===== src/rtl/rtc_spi_pkg.sv =====
// Shared definitions for the RTC SPI slave: FSM state encoding, byte width,
// frame length and the frame byte layout.
// Optional feature macro: RTC_SPI_CHECKSUM_EN appends a fourth byte to the frame.
// That byte is hours ^ minutes ^ seconds.
package rtc_spi_pkg;

  localparam int unsigned BYTE_W = 8;

`ifdef RTC_SPI_CHECKSUM_EN
  localparam int unsigned NBYTES = 4;
`else
  localparam int unsigned NBYTES = 3;
`endif

  typedef enum logic [1:0] {StIdle, StLoad, StShift, StDone} state_e;

  // Byte positions within a frame
  localparam logic [2:0] ByteHours   = 3'd0;
  localparam logic [2:0] ByteMinutes = 3'd1;
  localparam logic [2:0] ByteSeconds = 3'd2;
`ifdef RTC_SPI_CHECKSUM_EN
  localparam logic [2:0] ByteCheck   = 3'd3;
`endif
  localparam logic [2:0] LastIdx     = 3'(NBYTES - 1);

  // Frame byte at position idx; positions past the frame read as 0 (overrun).
  // The snapshot is packed as {hours, minutes, seconds}.
  function automatic logic [BYTE_W-1:0] frame_byte(input logic [2:0]          idx,
                                                   input logic [3*BYTE_W-1:0] snap);
    logic [BYTE_W-1:0] b;
    b = '0;
    case (idx)
      ByteHours:   b = snap[3*BYTE_W-1:2*BYTE_W];
      ByteMinutes: b = snap[2*BYTE_W-1:BYTE_W];
      ByteSeconds: b = snap[BYTE_W-1:0];
`ifdef RTC_SPI_CHECKSUM_EN
      ByteCheck:   b = snap[3*BYTE_W-1:2*BYTE_W] ^ snap[2*BYTE_W-1:BYTE_W] ^ snap[BYTE_W-1:0];
`endif
      default:     b = '0;
    endcase
    return b;
  endfunction

endpackage


===== src/rtl/spi_pin_sync.sv =====
// Multi-flop synchroniser for one asynchronous SPI pin, with rise/fall detection
// on the synchronised value.
// Ports:
//   clk_i  - system clock
//   rst_i  - synchronous active-high reset; all flops load RstVal
//   pin_i  - asynchronous pin
//   sync_o - synchronised pin value
//   rise_o - one-cycle pulse on a synchronised 0->1 transition
//   fall_o - one-cycle pulse on a synchronised 1->0 transition
module spi_pin_sync #(
  parameter int unsigned SyncStages = 2,
  parameter logic        RstVal     = 1'b0
) (
  input  logic clk_i,
  input  logic rst_i,
  input  logic pin_i,
  output logic sync_o,
  output logic rise_o,
  output logic fall_o
);

  logic [SyncStages-1:0] sync_q;
  logic                  prev_q;

  always_ff @(posedge clk_i) begin
    if (rst_i) begin
      sync_q <= {SyncStages{RstVal}};
      prev_q <= RstVal;
    end else begin
      sync_q <= {sync_q[SyncStages-2:0], pin_i};
      prev_q <= sync_q[SyncStages-1];
    end
  end

  assign sync_o = sync_q[SyncStages-1];
  assign rise_o = sync_o & ~prev_q;
  assign fall_o = ~sync_o & prev_q;

endmodule


===== src/rtl/rtc_spi_slave.sv =====
// SPI slave (mode 0, MSB first) serving an RTC time snapshot to the MSP430 master.
// The frame is hours, minutes, seconds, plus a checksum byte when RTC_SPI_CHECKSUM_EN
// is defined. Pins are oversampled on clk, which must run at least 8x spi_sclk.
// Ports:
//   clk, reset               - system clock, synchronous active-high reset
//   seconds/minutes/hours    - RTC time, snapshotted when the frame starts
//   spi_sclk/cs_n/mosi       - SPI inputs from the master (asynchronous)
//   spi_miso, spi_miso_oe    - SPI data out and its output enable
//   rx_byte, rx_valid        - last complete MOSI byte and its update pulse
//   frame_done               - pulse when a complete frame ends with cs_n rising
//   data_rdy                 - level interrupt: seconds changed since the last frame start
module rtc_spi_slave #(
  parameter int unsigned SYNC_STAGES = 2
) (
  input  logic       clk,
  input  logic       reset,
  input  logic [7:0] seconds,
  input  logic [7:0] minutes,
  input  logic [7:0] hours,
  input  logic       spi_sclk,
  input  logic       spi_cs_n,
  input  logic       spi_mosi,
  output logic       spi_miso,
  output logic       spi_miso_oe,
  output logic [7:0] rx_byte,
  output logic       rx_valid,
  output logic       frame_done,
  output logic       data_rdy
);
  import rtc_spi_pkg::*;

  logic sclk_s, sclk_rise, sclk_fall;
  logic cs_s, cs_rise, cs_fall;

  spi_pin_sync #(.SyncStages(SYNC_STAGES), .RstVal(1'b0)) u_sclk_sync (
    .clk_i  (clk),
    .rst_i  (reset),
    .pin_i  (spi_sclk),
    .sync_o (sclk_s),
    .rise_o (sclk_rise),
    .fall_o (sclk_fall)
  );

  spi_pin_sync #(.SyncStages(SYNC_STAGES), .RstVal(1'b1)) u_cs_sync (
    .clk_i  (clk),
    .rst_i  (reset),
    .pin_i  (spi_cs_n),
    .sync_o (cs_s),
    .rise_o (cs_rise),
    .fall_o (cs_fall)
  );

  // MOSI only needs the same delay as sclk so it lines up with the detected edge.
  logic [SYNC_STAGES-1:0] mosi_sync_q;
  logic                   mosi_s;

  always_ff @(posedge clk) begin
    if (reset) mosi_sync_q <= '0;
    else       mosi_sync_q <= {mosi_sync_q[SYNC_STAGES-2:0], spi_mosi};
  end
  assign mosi_s = mosi_sync_q[SYNC_STAGES-1];

  state_e              state_q;
  logic [3*BYTE_W-1:0] snap_q;
  logic [BYTE_W-1:0]   tx_sr_q;
  logic [BYTE_W-2:0]   rx_sr_q;
  logic [BYTE_W-1:0]   rx_next;
  logic [2:0]          bit_cnt_q;
  logic [2:0]          byte_idx_q;
  logic                miso_q, oe_q, rx_valid_q, frame_done_q, data_rdy_q;
  logic [BYTE_W-1:0]   rx_byte_q, sec_prev_q;

  assign rx_next = {rx_sr_q, mosi_s};

  always_ff @(posedge clk) begin
    if (reset) begin
      state_q      <= StIdle;
      snap_q       <= '0;
      tx_sr_q      <= '0;
      rx_sr_q      <= '0;
      bit_cnt_q    <= '0;
      byte_idx_q   <= '0;
      miso_q       <= 1'b0;
      oe_q         <= 1'b0;
      rx_byte_q    <= '0;
      rx_valid_q   <= 1'b0;
      frame_done_q <= 1'b0;
      data_rdy_q   <= 1'b0;
      // Track the live input so leaving reset does not look like a seconds change.
      sec_prev_q   <= seconds;
    end else begin
      rx_valid_q   <= 1'b0;
      frame_done_q <= 1'b0;
      oe_q         <= ~cs_s;
      sec_prev_q   <= seconds;

      // Set has priority over the clear done by LOAD.
      if (seconds != sec_prev_q)  data_rdy_q <= 1'b1;
      else if (state_q == StLoad) data_rdy_q <= 1'b0;

      unique case (state_q)
        StIdle: begin
          miso_q <= 1'b0;
          if (cs_fall) state_q <= StLoad;
        end
        StLoad: begin
          if (cs_rise) begin
            miso_q  <= 1'b0;
            state_q <= StIdle;
          end else begin
            snap_q     <= {hours, minutes, seconds};
            miso_q     <= hours[7];
            tx_sr_q    <= {hours[6:0], 1'b0};
            bit_cnt_q  <= '0;
            byte_idx_q <= '0;
            state_q    <= StShift;
          end
        end
        StShift, StDone: begin
          if (cs_rise) begin
            // Only a completed frame reports done; a partial rx byte is dropped.
            frame_done_q <= (state_q == StDone);
            miso_q       <= 1'b0;
            state_q      <= StIdle;
          end else if (sclk_rise) begin
            rx_sr_q   <= rx_next[BYTE_W-2:0];
            bit_cnt_q <= bit_cnt_q + 3'd1;
            if (bit_cnt_q == 3'd7) begin
              rx_byte_q  <= rx_next;
              rx_valid_q <= 1'b1;
              if (state_q == StShift) begin
                byte_idx_q <= byte_idx_q + 3'd1;
                tx_sr_q    <= frame_byte(byte_idx_q + 3'd1, snap_q);
                if (byte_idx_q == LastIdx) state_q <= StDone;
              end else begin
                tx_sr_q <= '0;
              end
            end
          end else if (sclk_fall) begin
            miso_q  <= tx_sr_q[BYTE_W-1];
            tx_sr_q <= {tx_sr_q[BYTE_W-2:0], 1'b0};
          end
        end
        default: state_q <= StIdle;
      endcase
    end
  end

  assign spi_miso    = miso_q;
  assign spi_miso_oe = oe_q;
  assign rx_byte     = rx_byte_q;
  assign rx_valid    = rx_valid_q;
  assign frame_done  = frame_done_q;
  assign data_rdy    = data_rdy_q;

endmodule


===== config.mk =====
export PLATFORM = asap7
export DESIGN_NAME = rtc_spi_slave
export DESIGN_NICKNAME = d
export VERILOG_FILES = /design/src/rtl/rtc_spi_pkg.sv /design/src/rtl/spi_pin_sync.sv /design/src/rtl/rtc_spi_slave.sv
export SDC_FILE = /design/constraint.sdc
export NUM_CORES = 1
export LEC_CHECK = 0
export ABC_CLOCK_PERIOD_IN_PS = 340
export BUFFER_PORTS_ARGS = -buffer_cell BUFx2_ASAP7_75t_R
export CAP_MARGIN = 20
export CORE_MARGIN = 1.5
export CORE_UTILIZATION = 35
export CORNER = TC
export DETAILED_ROUTE_END_ITERATION = 8
export PLACE_DENSITY_LB_ADDON = 0.05
export SLEW_MARGIN = 20
export SYNTH_ARGS = -nofsm -noshare
export SYNTH_HDL_FRONTEND = slang
export SYNTH_HIERARCHICAL = 1
export SYNTH_MINIMUM_KEEP_SIZE = 0
export SYNTH_SLANG_ARGS = --single-unit

===== constraint.sdc =====
# times in ps, capacitances in fF
create_clock -name clk -period 340 [get_ports clk]
set_input_delay 51 -clock clk [delete_from_list [all_inputs] [get_ports clk]]
set_output_delay 51 -clock clk [all_outputs]
set_load 5 [all_outputs]

==> results.ini <==
[run_status]
status=completed

[critical_path]
worstPathMaxFanout=15
critPathLaunchType=flip-flop
cp-end-kind=flip-flop
critPathRequiredTime_ps=403
worst-setup-path-type=flip-flop to flip-flop
crit_arrival_ps=350

[route]
wl_um=976
drc_errors=0
firstDrtPassIters=4
via_count=3372
wire_per_inst_um=1.86
first_iter_violations=71
drt.antenna.violating_nets=0
avgViaCountPerCell=6.42

[cts]
cts_max_path_buffers=2
cts-root-buf=BUFx4
clock_latency_ps=66
cts.sinks=76
cts_made_buffers=9
cts-hold-fix-buffers=9
cts.repair.resized=0
clk_pin_slew_ps=25
htreeDepth=3
post-cts-setup-buffer-count=0
cts_tree=built

[die]
core_um2=142
num_rows=44
dieArea_um2=226
die_x_um=15.0
start_util_pct=35.5
pin_count=42
die_h_um=15.0

[timing]
max_freq_mhz=3480
worst_slack_ps=52.8
period_needed_ps=287
worstMarginPinSlew_ps=144
clock_skew_ps=4.37
finalCritPeriodShare_pct=84.5
rsz0062_at_grt=false
hold_viol_final=0
finalSetupViolations=0
slew_violations=0
setup_tns_ps=0
slew_headroom_pct=55.1
holdWs_ps=5.81

[grt]
m2_usage_pct=13.0
use_m4_pct=2.44
grt.total_usage_pct=5.46
grt_max_degree=29
overflow=0
grt_pass1_wl_mm=1.58
grt-busiest-layer=M2
grt_pass1_vias=3191
gr-usage-m3_pct=9.65

[synth]
syn_inst=384
synthFlopType=DFFHQNx1
yosysSeqAreaShare_pct=43.8
ys_types=33
async_flop_share_pct=0
syn_area_um2=50.6
synth.net_count=413
ys_ff_latch=76
avgSynthCellArea_um2=0.132
yosysWarnings=34

[place]
port-buffer-count=41
dp_slack_ps=55.8
gp_congestion=0.494
dpl.hpwl_um=671

[cells_and_area]
fillers=765
post_route_cells_drive_above_1_share_pct=40.3
register_area_um2=22.2
fin_util_pct=40.6
multi_input_area_um2=23.7
num_antenna_cells=0
syn_to_final_growth_pct=14.3
layout.nets=461

[pwr]
p_per_area_nw_per_um2=11200
leakage_uw=0.0519
ir_drop_mv=2.45

[min_path]
min_path_type=input port to flip-flop

[job]
maxCapViolCount=0

## where the power goes
part           internal (uW)  switching [uW]
registers                303            18.4
logic                   71.3            63.4
clock network           91.0            99.9
## Yosys cell counts (3+ instances only)
master     n  area, um^2
NAND2x1   52        4.55
AND2x2     6       0.525
DFFHQNx1  76        22.2
OA21x2    10        1.02
OR2x2      3       0.262
OA211x2   64        7.46
AND3x1     6       0.525
NAND3x1    7        1.12
BUFx3      6       0.525
XNOR2x2    8        1.28
OR4x1      4       0.408
INVx1     57        2.49
BUFx2     17        1.24
AO21x1    12        1.05
OR3x1     15        1.31
NOR2x1    18        1.57
## metrics by stage
stage | area [um^2] | total power (uW) | std cells
2_1_floorplan | 50.6 | 447 | 384
3_3_place_gp | 55.2 | 466 | 499
3_5_place_dp | 55.2 | 466 | 499
4_1_cts | 57.7 | 653 | 524
5_1_grt | 57.8 | 670 | 525
6_report | 57.8 | 647 | 525
## cell usage in the layout, fill, tap and decap left out
cell type,instances
OAI21x1,2
BUFx4f,1
BUFx3,9
AOI221x1,1
OR4x2,1
XNOR2x2,8
AO221x1,2
INVx5,2
NOR2x1,18
AND5x1,2
INVx4,2
DFFHQNx1,76
NAND3x1,7
BUFx6f,2
AND4x1,1
AOI211x1,1
OR4x1,4
AND2x4,2
AND2x2,6
AO33x2,1
BUFx4,9
OA211x2,64
OR3x1,15
BUFx2,52
AOI21x1,1
NOR3x1,1
XOR2x2,1
BUFx24,1
OR2x2,3
OA21x2,10
AO32x1,2
OAI22x1,1
INVx3,2
NAND2x1,52
INVx1,57
AND3x1,6
AO21x1,12
## sequential cells by signal, indices dropped and copies added, names as in the netlist, 2 cells and up
| register | count |
|---|---|
| rx_byte | 8 |
| byte_idx_q | 3 |
| rx_sr_q | 7 |
| u_cs_sync/sync_q | 2 |
| u_sclk_sync/sync_q | 2 |
| bit_cnt_q | 3 |
| snap_q | 24 |
| tx_sr_q | 8 |
| sec_prev_q | 8 |
| state_q | 2 |
| mosi_sync_q | 2 |
## final timing paths
kind / start / to / slack, ps / cells past startpoint
worst max-delay path: u_sclk_sync/sync_q[1] / byte_idx_q[1] / 53 / 6
worst min-delay path: seconds[4] / sec_prev_q[4] / 6 / 2
worst min register to register: u_cs_sync/sync_q[0] / u_cs_sync/sync_q[1] / 43 / 1
worst max register to register: u_sclk_sync/sync_q[1] / byte_idx_q[1] / 53 / 6
## cell type report
class | count | share of cell area (%)
repair buffers | 62 | 8.30
multi-input cells | 224 | 41.0
clock inverters | 4 | 0.605
inverters | 59 | 4.62
clock buffers | 12 | 2.67
well taps | 88 | 4.44
flip-flops and latches | 76 | 38.3
## critical path, stage by stage, from the launching register on
cell,delay [ps]
DFFHQNx1,68
INVx4,13
AND2x4,30
INVx1,24
OR4x2,72
OA211x2,45
AO221x1,31
## cell families after synthesis
logic type / after synthesis / synth area share, %
AO/OA/AOI/OAI: 97 / 21.9
flip-flops: 76 / 43.8
XOR/XNOR: 9 / 2.85
buffers and inverters: 84 / 9.28
AND/OR/NAND/NOR: 118 / 22.1
## per-layer routing
layer  vias to the layer above  wire, um
M7                           -         0
M6                           0         0
M5                           0        36
M4                          36        53
M3                         104       427
M1                        1390         -
M2                        1842       458
(Power assumes the default switching activity.)
